<file path="src/rtl/avr_cmd_pkg.sv">
// Shared definitions for the AVR control-code bus: command codes, request op
// encodings and the sequencer state type.
package avr_cmd_pkg;

  localparam logic [6:0] CMD_IDLE         = 7'h01;
  localparam logic [6:0] CMD_RESET_LO     = 7'h02;
  localparam logic [6:0] CMD_RESET_HI     = 7'h03;
  localparam logic [6:0] CMD_SREG_EN_LO   = 7'h04;
  localparam logic [6:0] CMD_SREG_EN_HI   = 7'h05;
  localparam logic [6:0] CMD_SI_LO        = 7'h06;
  localparam logic [6:0] CMD_SI_HI        = 7'h07;
  localparam logic [6:0] CMD_OE_LO        = 7'h08;
  localparam logic [6:0] CMD_OE_HI        = 7'h09;
  localparam logic [6:0] CMD_WE_LO        = 7'h0A;
  localparam logic [6:0] CMD_WE_HI        = 7'h0C;
  localparam logic [6:0] CMD_COUNTER_LO   = 7'h0D;
  localparam logic [6:0] CMD_COUNTER_HI   = 7'h0E;
  localparam logic [6:0] CMD_SNES_MODE_LO = 7'h0F;
  localparam logic [6:0] CMD_SNES_MODE_HI = 7'h10;

  localparam logic [1:0] OP_RESET     = 2'd0;
  localparam logic [1:0] OP_LOAD_ADDR = 2'd1;
  localparam logic [1:0] OP_WRITE     = 2'd2;
  localparam logic [1:0] OP_READ      = 2'd3;

  typedef enum logic [1:0] {
    S_IDLE = 2'd0,
    S_HOLD = 2'd1,
    S_GAP  = 2'd2
  } seq_state_e;

endpackage

</file>
<file path="src/rtl/avr_cmd_slot_timer.sv">
// Hold counter for one command slot; loaded with (hold cycles - 1) as a code is
// issued, reports slot_done in the last cycle the code is held.
module avr_cmd_slot_timer #(
  parameter int unsigned CNT_W = 3
) (
  input  logic             i_clk,
  input  logic             i_rst,
  input  logic             i_load,
  input  logic [CNT_W-1:0] i_hold_m1,
  output logic             o_slot_done
);

  logic [CNT_W-1:0] r_cnt;

  always_ff @(posedge i_clk or posedge i_rst) begin
    if (i_rst) begin
      r_cnt <= '0;
    end else if (i_load) begin
      r_cnt <= i_hold_m1;
    end else if (r_cnt != '0) begin
      r_cnt <= r_cnt - CNT_W'(1);
    end
  end

  assign o_slot_done = (r_cnt == '0);

endmodule

</file>
<file path="src/rtl/avr_command_sequencer.sv">
// Expands RESET / LOAD_ADDR / WRITE / READ requests into timed command-code
// slots on avr_ctrl, each code held then separated by one IDLE cycle.
module avr_command_sequencer
  import avr_cmd_pkg::*;
#(
  parameter int unsigned ADDR_W       = 24,
  parameter int unsigned STEP_CYCLES  = 2,
  parameter int unsigned RESET_CYCLES = 8
) (
  input  logic              avr_clk,
  input  logic              reset,
  input  logic              req_valid,
  output logic              req_ready,
  input  logic [1:0]        req_op,
  input  logic [ADDR_W-1:0] req_addr,
  input  logic              req_inc,
  output logic [6:0]        avr_ctrl,
  output logic              rd_sample,
  output logic              done,
  output logic              busy
);

  localparam int unsigned HOLD_MAX = (RESET_CYCLES > STEP_CYCLES) ? RESET_CYCLES : STEP_CYCLES;
  localparam int unsigned CNT_W    = (HOLD_MAX > 1) ? $clog2(HOLD_MAX) : 1;
  localparam int unsigned BIT_W    = (ADDR_W > 1) ? $clog2(ADDR_W) : 1;
  localparam logic [CNT_W-1:0] STEP_M1  = CNT_W'(STEP_CYCLES - 1);
  localparam logic [CNT_W-1:0] RESET_M1 = CNT_W'(RESET_CYCLES - 1);

  // Step numbering per op; LOAD_ADDR loops steps 1..3 once per address bit.
  function automatic logic [6:0] code_of(input logic [1:0] op, input logic [2:0] step,
                                         input logic si);
    logic [6:0] c;
    c = CMD_IDLE;
    case (op)
      OP_RESET: c = (step == 3'd0) ? CMD_RESET_HI : CMD_RESET_LO;
      OP_LOAD_ADDR:
        case (step)
          3'd0:    c = CMD_SREG_EN_LO;
          3'd1:    c = si ? CMD_SI_HI : CMD_SI_LO;
          3'd2:    c = CMD_COUNTER_LO;
          3'd3:    c = CMD_COUNTER_HI;
          default: c = CMD_SREG_EN_HI;
        endcase
      OP_WRITE:
        case (step)
          3'd0:    c = CMD_WE_LO;
          3'd1:    c = CMD_WE_HI;
          3'd2:    c = CMD_COUNTER_LO;
          default: c = CMD_COUNTER_HI;
        endcase
      default:
        case (step)
          3'd0:    c = CMD_OE_LO;
          3'd1:    c = CMD_OE_HI;
          3'd2:    c = CMD_COUNTER_LO;
          default: c = CMD_COUNTER_HI;
        endcase
    endcase
    return c;
  endfunction

  seq_state_e        r_state, w_state_next;
  logic [1:0]        r_op;
  logic [ADDR_W-1:0] r_addr;
  logic              r_inc;
  logic [2:0]        r_step, w_step_next;
  logic [BIT_W-1:0]  r_bit, w_bit_next;
  logic [6:0]        r_ctrl, w_ctrl_next;
  logic              w_accept, w_advance, w_last, w_slot_done;
  logic [CNT_W-1:0]  w_hold_m1;

  always_ff @(posedge avr_clk or posedge reset) begin
    if (reset) r_state <= S_IDLE;
    else       r_state <= w_state_next;
  end

  always_comb begin
    w_last = 1'b0;
    case (r_op)
      OP_RESET:     w_last = (r_step == 3'd1);
      OP_LOAD_ADDR: w_last = (r_step == 3'd4);
      default:      w_last = (r_step == (r_inc ? 3'd3 : 3'd1));
    endcase
  end

  always_comb begin
    w_step_next = r_step + 3'd1;
    w_bit_next  = r_bit;
    if (r_op == OP_LOAD_ADDR && r_step == 3'd3) begin
      if (r_bit == '0) begin
        w_step_next = 3'd4;
      end else begin
        w_step_next = 3'd1;
        w_bit_next  = r_bit - BIT_W'(1);
      end
    end
  end

  always_comb begin
    w_state_next = r_state;
    w_accept     = 1'b0;
    w_advance    = 1'b0;
    w_ctrl_next  = r_ctrl;
    done         = 1'b0;
    rd_sample    = 1'b0;
    case (r_state)
      S_IDLE: begin
        if (req_valid) begin
          w_accept     = 1'b1;
          w_ctrl_next  = code_of(req_op, 3'd0, 1'b0);
          w_state_next = S_HOLD;
        end
      end
      S_HOLD: begin
        rd_sample = w_slot_done && (r_op == OP_READ) && (r_step == 3'd0);
        if (w_slot_done) begin
          w_ctrl_next  = CMD_IDLE;
          w_state_next = S_GAP;
        end
      end
      S_GAP: begin
        if (w_last) begin
          done         = 1'b1;
          w_state_next = S_IDLE;
        end else begin
          w_advance    = 1'b1;
          w_ctrl_next  = code_of(r_op, w_step_next, r_addr[w_bit_next]);
          w_state_next = S_HOLD;
        end
      end
      default: w_state_next = S_IDLE;
    endcase
  end

  always_ff @(posedge avr_clk or posedge reset) begin
    if (reset) begin
      r_ctrl <= CMD_IDLE;
      r_step <= '0;
      r_bit  <= '0;
      r_op   <= '0;
      r_inc  <= 1'b0;
    end else begin
      r_ctrl <= w_ctrl_next;
      if (w_accept) begin
        r_step <= '0;
        r_bit  <= BIT_W'(ADDR_W - 1);
        r_op   <= req_op;
        r_inc  <= req_inc;
      end else if (w_advance) begin
        r_step <= w_step_next;
        r_bit  <= w_bit_next;
      end
    end
  end

  always_ff @(posedge avr_clk) begin
    if (w_accept) r_addr <= req_addr;
  end

  assign w_hold_m1 = (w_ctrl_next == CMD_RESET_HI) ? RESET_M1 : STEP_M1;

  avr_cmd_slot_timer #(.CNT_W(CNT_W)) u_slot_timer (
    .i_clk       (avr_clk),
    .i_rst       (reset),
    .i_load      (w_accept | w_advance),
    .i_hold_m1   (w_hold_m1),
    .o_slot_done (w_slot_done)
  );

  assign avr_ctrl  = r_ctrl;
  assign req_ready = (r_state == S_IDLE);
  assign busy      = ~req_ready;

endmodule
</file>
<file path="config.mk">
export PLATFORM = asap7
export DESIGN_NAME = avr_command_sequencer
export DESIGN_NICKNAME = d
export VERILOG_FILES = /design/src/rtl/avr_cmd_pkg.sv /design/src/rtl/avr_cmd_slot_timer.sv /design/src/rtl/avr_command_sequencer.sv
export SDC_FILE = /design/constraint.sdc
export NUM_CORES = 1
export LEC_CHECK = 0
export ABC_AREA = 1
export ABC_CLOCK_PERIOD_IN_PS = 362
export BUFFER_PORTS_ARGS = -buffer_cell BUFx2_ASAP7_75t_R
export CORE_AREA = 1 1 9.3 11.1
export CORNER = TC
export CTS_CLUSTER_SIZE = 12
export DETAILED_ROUTE_END_ITERATION = 8
export DIE_AREA = 0 0 10.3 12.1
export PLACE_DENSITY = 0.81
export RECOVER_POWER = 100
export REMOVE_ABC_BUFFERS = 1
export SKIP_CTS_REPAIR_TIMING = 1
export SLEW_MARGIN = 20
export SYNTH_ARGS = -nofsm -noshare
export SYNTH_HDL_FRONTEND = slang
export SYNTH_SLANG_ARGS = --single-unit
</file>
<file path="constraint.sdc">
# times in ps, capacitances in fF
create_clock -name avr_clk -period 362 [get_ports avr_clk]
set_input_delay 54.3 -clock avr_clk [delete_from_list [all_inputs] [get_ports avr_clk]]
set_output_delay 54.3 -clock avr_clk [all_outputs]
set_load 1 [all_outputs]
</file>
==> results of run 1 <==
[logic make-up after synthesis]
group	share of synthesized area (%)
buffers and inverters	9.208
other	0.1046
flip-flops	37.60
AND/OR/NAND/NOR	25.32
AO/OA/AOI/OAI	26.61
XOR/XNOR	1.151
[final cells by class]
class | count | area [um^2] | area share [%]
flip-flops and latches | 47 | 15.72 | 30.56
repair buffers | 80 | 6.765 | 13.16
tie cells | 23 | 1.006 | 1.956
inverters | 54 | 2.435 | 4.735
well taps | 74 | 2.158 | 4.196
multi-input cells | 214 | 22.39 | 43.55
clock inverters | 1 | 0.07290 | 0.1418
clock buffers | 7 | 0.8748 | 1.701
[worst paths after layout]
| check | end | slack (ps) | cells past startpoint |
|---|---|---|---|
| setup reg to reg | u_slot_timer.r_cnt[2]$_DFFE_PP0P_ | -11 | 13 |
| min in group asynchronous | u_slot_timer.r_cnt[0]$_DFFE_PP0P_ | 16 | 2 |
| max in group asynchronous | r_step[1]$_DFFE_PP0P_ | 255 | 3 |
| setup / recovery | u_slot_timer.r_cnt[2]$_DFFE_PP0P_ | -11 | 13 |
| hold / removal | r_addr[20]$_DFFE_PP_ | 9 | 2 |
| hold reg to reg | avr_ctrl[5]$_DFF_PP0_ | 65 | 2 |
[where the power goes]
part | internal (mW) | leakage, nW | switching (mW)
clock network | 0.0453 | 1.20 | 0.0504
logic | 0.203 | 32.5 | 0.216
registers | 0.244 | 9.36 | 0.0492
total | 0.492 | 43.0 | 0.316
[through the flow]
| step | TNS [ps] | total power [mW] | utilization [%] | cells |
|---|---|---|---|---|
| 3_3_place_gp | -5.354 | 0.6981 | 59.80 | 483 |
| 3_5_place_dp | -18.32 | 0.7033 | 59.80 | 483 |
| 2_1_floorplan | -1475 | 0.6175 | - | 338 |
| 5_1_grt | -68.05 | 0.8384 | 62.30 | 500 |
| 6_report | -21.35 | 0.8081 | 62.30 | 500 |
| 4_1_cts | -25.02 | 0.7951 | 60.94 | 491 |
[cell usage after synthesis (all sizes together), types with 2 or more instances]
library cell / n / area share [%]
AOI22: 4 / 1.4
NOR2: 47 / 11
AOI21: 16 / 4.5
OR3: 16 / 3.4
DFFHQN: 24 / 17
NAND2: 18 / 4.6
BUF: 15 / 3.4
AO22: 2 / 0.63
NAND3: 3 / 1.5
AO221: 2 / 0.70
XOR2: 2 / 0.77
INV: 54 / 5.8
OA21: 7 / 1.7
AND2: 12 / 2.5
OAI22: 2 / 0.70
AND3: 10 / 2.1
DFFASRHQN: 23 / 21
OAI21: 29 / 8.1
AO21: 38 / 8.0
[per-layer routing]
| metal | routed length, um | track usage [%] | vias up |
|---|---|---|---|
| M1 | - | - | 1237 |
| M3 | 409 | 16.70 | 113 |
| M6 | 0 | 0 | 0 |
| M7 | 0 | 0 | - |
| M5 | 18 | 1.955 | 0 |
| M2 | 260 | 14.84 | 1606 |
| M4 | 49 | 2.486 | 20 |
[sequential cells by signal, summed over array words and instances (netlist names)]
name and cells:
r_state 2, r_bit 5, r_op 2, r_inc 1, r_step 3, u_slot_timer.r_cnt 3
r_addr 24, avr_ctrl 7
==> results.sh, run 1 <==
export IMPL_slew_limit_headroom_pct=62.41
export IMPL_clk_pin_slew_worst_paths_ps=45
export IMPL_cp_startpoint="r_step[1]$_DFFE_PP0P_"
export IMPL_cts_sinks=47
export IMPL_worstSkewPairLatency_ps=57
export IMPL_final_cell_mix="50 x INVx1, 46 x BUFx2, 38 x AO21x1, 38 x NOR2x1, 34 x BUFx3"
export IMPL_drtIter0Drc=30
export IMPL_synth_area_um2=41.80
export IMPL_rsz0062_at_grt="true"
export IMPL_ant_nets=0
export IMPL_die_height_um=12.10
export IMPL_placed_area_um2=49.35
export IMPL_final_period_utilization_pct=103.1
export IMPL_worst_slew_pin_slew_ps=120.3
export IMPL_crit_path_max_incr_delay_ps=80
export IMPL_setup_viol=2
export IMPL_finalWeightedCongestion=0.5781
export IMPL_cp_start_kind="register"
export IMPL_die_w_um=10.30
export IMPL_synth_seq_cells=47
export IMPL_dpl_hpwl_um=600.6
export IMPL_ys_seq_area_share_pct=37.60
export IMPL_fin_skew_ps=6.463
export IMPL_cts_max_level=2
export IMPL_via_per_inst=5.952
export IMPL_io_pins=41
export IMPL_crit_family="simple AND/OR/NAND/NOR gates"
export IMPL_crit_type="reg2reg"
export IMPL_fin_ws_ps=-11.05
export IMPL_final_area_um2=51.42
export IMPL_leakagePower_nw=43.03
export IMPL_io_buffers=40
export IMPL_hold_ws_ps=9.128
export IMPL_cp_max_fo=5
export IMPL_hold_violations=0
export IMPL_ys_types=35
export IMPL_fin_crit_ps=373.0
export IMPL_path_cells="NOR2x2 > NAND2x2 > NOR2x2 > NAND2x2 > AND2x2 > OR3x2 > NAND2x2 > OA21x2 > AO21x1 > AOI22x1 > NOR2x2 > OAI21x1 > NAND2x1"
export IMPL_grt_max_degree=31
export IMPL_clockRootBuffer="BUFx2"
export IMPL_mostFrequentLayoutCell="INVx1"
export IMPL_fillCellCount=450
export IMPL_row_count=37
export IMPL_grt_usage_pct=7.444
export IMPL_wl_per_cell_um=1.476
export IMPL_start_util_pct=50.65
export IMPL_area_delta_synth_final_pct=23.02
export IMPL_final_layout_size_suffix_gt1_share_pct=31.92
export IMPL_synth_warnings=1
export IMPL_antenna_cells=0
export IMPL_synthCells=331
export IMPL_detailroute_via_count=2976
export IMPL_cp_required_ps=402
export IMPL_dieArea_um2=124.6
export IMPL_coreArea_um2=82.54
export IMPL_status="complete, but fails checks"
export IMPL_synthFlopType="DFFHQNx1"
export IMPL_violations="negative setup slack"
export IMPL_ir_drop_v=0.003387
export IMPL_hold_class="in2reg"
export IMPL_tritoncts="done"
export IMPL_end_kind="register"
export IMPL_min_from="req_addr[20]"
export IMPL_pre_cts_slack_ps=-10.70
export IMPL_first_pass_iters=3
export IMPL_cp_num_buf_inv=0
export IMPL_ys_async_sr_fraction_pct=48.94
export IMPL_fmax_mhz=2681
export IMPL_grt_first_pass_wirelength_um=1245
export IMPL_numCtsBuffers=5
export IMPL_drc=0
export IMPL_r2r_start="r_step[1]$_DFFE_PP0P_"
export IMPL_finalMaxSlewViolations=0
export IMPL_grt_pass1_vias=2856
export IMPL_worst_ep_arrival_time_ps=413
export IMPL_totalWireLength_um=738
export IMPL_clockBufferDepth=2
export IMPL_final_nets=455
export IMPL_cellPowerDensity_nw_per_um2=15720
export IMPL_grt_overflow=0
export IMPL_slowest_stage="DFFASRHQNx1"
export IMPL_avgSynthCellArea_um2=0.1263
export IMPL_cap_violations=0
Note: power is estimated with default switching activity, not from simulation.
==> inputs of run 2 (changes only) <==
--- a/config.mk
+++ b/config.mk
@@ -10,6 +10,7 @@
 export BUFFER_PORTS_ARGS = -buffer_cell BUFx2_ASAP7_75t_R
 export CORE_AREA = 1 1 9.3 11.1
 export CORNER = TC
+export CTS_BUF_LIST = BUFx16f_ASAP7_75t_R
 export CTS_CLUSTER_SIZE = 12
 export DETAILED_ROUTE_END_ITERATION = 8
 export DIE_AREA = 0 0 10.3 12.1
==> run 2 against run 1 <==
Compared with the run above:
- the run still ends with negative setup slack unresolved
- total power increased by 11%
- non-clock buffer count increased by 7
- core utilization increased by 2.1 points
- die area unchanged
- count of clock-buffer cells in the layout decreased by 1
- final cell count increased by 1.4%
- wire length increased by 3.8%
- fmax increased by 1.1%
- cell area increased by 3.4%
- combinational power increased by 2%
- critical path type unchanged
- critical endpoint is now u_slot_timer.r_cnt[1]$_DFFE_PP0P_
==> results.sh, run 2 (same netlist as run 1, synthesis figures left out) <==
export IMPL_fin_cells=507
export IMPL_clockRootBuffer="BUFx16f"
export IMPL_final_period_utilization_pct=101.9
export IMPL_cap_violations=0
export IMPL_clk_pin_slew_worst_paths_ps=13
export IMPL_netSwitchingPower_uw=329.8
export IMPL_swShare_pct=36.61
export IMPL_clockBufferDepth=2
export IMPL_hold_violations=0
export IMPL_worst_slew_pin_slew_ps=132.1
export IMPL_placed_cells=483
export IMPL_drtIter0Drc=36
export IMPL_detailroute_via_count=3019
export IMPL_grt_pass1_vias=2872
export IMPL_die_w_um=10.30
export IMPL_violations="negative setup slack"
export IMPL_antenna_cells=0
export IMPL_fin_crit_ps=368.9
export IMPL_grt_max_degree=31
export IMPL_fin_skew_ps=3.547
export IMPL_fin_ws_ps=-6.906
export IMPL_final_nets=462
export IMPL_hold_class="in2reg"
export IMPL_numCtsBuffers=5
export IMPL_grt_first_pass_wirelength_um=1260
export IMPL_wl_per_cell_um=1.511
export IMPL_start_util_pct=50.65
export IMPL_final_cell_mix="51 x INVx1, 48 x BUFx2, 38 x AO21x1"
export IMPL_final_area_um2=53.19
export IMPL_cts_sinks=47
export IMPL_finalWeightedCongestion=0.5781
export IMPL_cp_max_fo=5
export IMPL_p_int_uw=571.0
export IMPL_rsz0062_at_grt="true"
export IMPL_via_per_inst=5.955
export IMPL_tritoncts="done"
export IMPL_reg2reg_setup_slack_ps=-7
export IMPL_status="complete, but fails checks"
export IMPL_worstSkewPairLatency_ps=42
export IMPL_final_layout_size_suffix_gt1_share_pct=33.26
export IMPL_grt_overflow=0
export IMPL_grt_usage_pct=7.568
export IMPL_largest_register_ffs=24
export IMPL_io_buffers=40
export IMPL_leakagePower_nw=46.27
export IMPL_ant_nets=0
export IMPL_crit_type="reg2reg"
export IMPL_utilization_pct=64.44
export IMPL_totalWireLength_um=766
export IMPL_largest_register="r_addr"
export IMPL_ir_drop_v=0.005565
export IMPL_hold_ws_ps=33.45
export IMPL_placed_area_um2=49.35
export IMPL_cellPowerDensity_nw_per_um2=16940
export IMPL_end_kind="register"
export IMPL_pwr_share_comb_pct=47.6
export IMPL_row_count=37
export IMPL_area_delta_synth_final_pct=27.24
export IMPL_mostFrequentLayoutCell="INVx1"
export IMPL_cp_required_ps=384
export IMPL_die_height_um=12.10
export IMPL_coreArea_um2=82.54
export IMPL_cp_start_kind="register"
export IMPL_io_pins=41
export IMPL_first_pass_iters=3
export IMPL_clock_power_share_pct=19.5
export IMPL_dieArea_um2=124.6
export IMPL_setup_viol=2
export IMPL_fmax_mhz=2711
export IMPL_finalMaxSlewViolations=0
export IMPL_min_path_cells=2
export IMPL_worst_ep_arrival_time_ps=391
export IMPL_cts_max_level=2
export IMPL_drc=0
export IMPL_dpl_hpwl_um=600.6
export IMPL_reg2reg_depth=14
export IMPL_slew_limit_headroom_pct=58.73
export IMPL_fillCellCount=432
export IMPL_pwr_share_seq_pct=32.9
run 2: layout make-up:
cell class,instances,area (um^2),area share (%)
Multi-Input combinational cell,214,22.57,42.43
Sequential cell,47,15.72,29.55
Timing Repair Buffer,87,7.261,13.65
Inverter,54,2.435,4.578
Tap cell,74,2.158,4.057
Clock buffer,6,1.925,3.618
Tie cell,23,1.006,1.891
Clock inverter,2,0.1166,0.2193
run 2: per-stage QoR:
| step | TNS (ps) | power [mW] | setup WS (ps) |
|---|---|---|---|
| CTS | -19.58 | 0.8799 | -9.645 |
| global placement | -5.354 | 0.6981 | -3.709 |
| global route | -45.51 | 0.9309 | -21.34 |
| detailed placement | -18.32 | 0.7033 | -10.70 |
| finish | -11.92 | 0.9009 | -6.906 |
| floorplan | -1475 | 0.6175 | -160.5 |
run 2: metal layers:
metal | up-vias | wire, um | track usage (%)
M4 | 18 | 47 | 2.486
M6 | 0 | 0 | 0
M1 | 1251 | - | -
M2 | 1646 | 268 | 15.05
M5 | 0 | 17 | 1.955
M7 | - | 0 | 0
M3 | 104 | 432 | 17.07
run 2: critical path, stage by stage, from the launching register on:
cell and delay [ps]:
DFFASRHQNx1 69, NOR2x2 23, NAND2x2 15, NOR2x2 26
NAND2x2 23, NAND2x2 17, INVx1 11, OR3x2 39
NAND2x2 13, OA21x2 26, AO21x1 22, AOI22x1 18
NOR2x2 15, OAI21x1 16, AOI21x1 14
run 2: worst paths after layout:
check	startpoint	endpoint
max	r_step[1]$_DFFE_PP0P_	u_slot_timer.r_cnt[1]$_DFFE_PP0P_
min	req_addr[20]	r_addr[20]$_DFFE_PP_
max reg2reg	r_step[1]$_DFFE_PP0P_	u_slot_timer.r_cnt[1]$_DFFE_PP0P_
min reg2reg	avr_ctrl[5]$_DFF_PP0_	avr_ctrl[5]$_DFF_PP0_
max in group asynchronous	reset	r_op[1]$_DFFE_PP0P_
min in group asynchronous	reset	u_slot_timer.r_cnt[0]$_DFFE_PP0P_
run 2: power groups by stage:
stage | Clock, mW | Sequential, mW | Combinational [mW]
4_1_cts | 0.177 | 0.297 | 0.407
5_1_grt | 0.182 | 0.300 | 0.449
6_report | 0.176 | 0.296 | 0.429
3_3_place_gp | 0 | 0.299 | 0.399
2_1_floorplan | 0 | 0.300 | 0.318
3_5_place_dp | 0 | 0.299 | 0.404
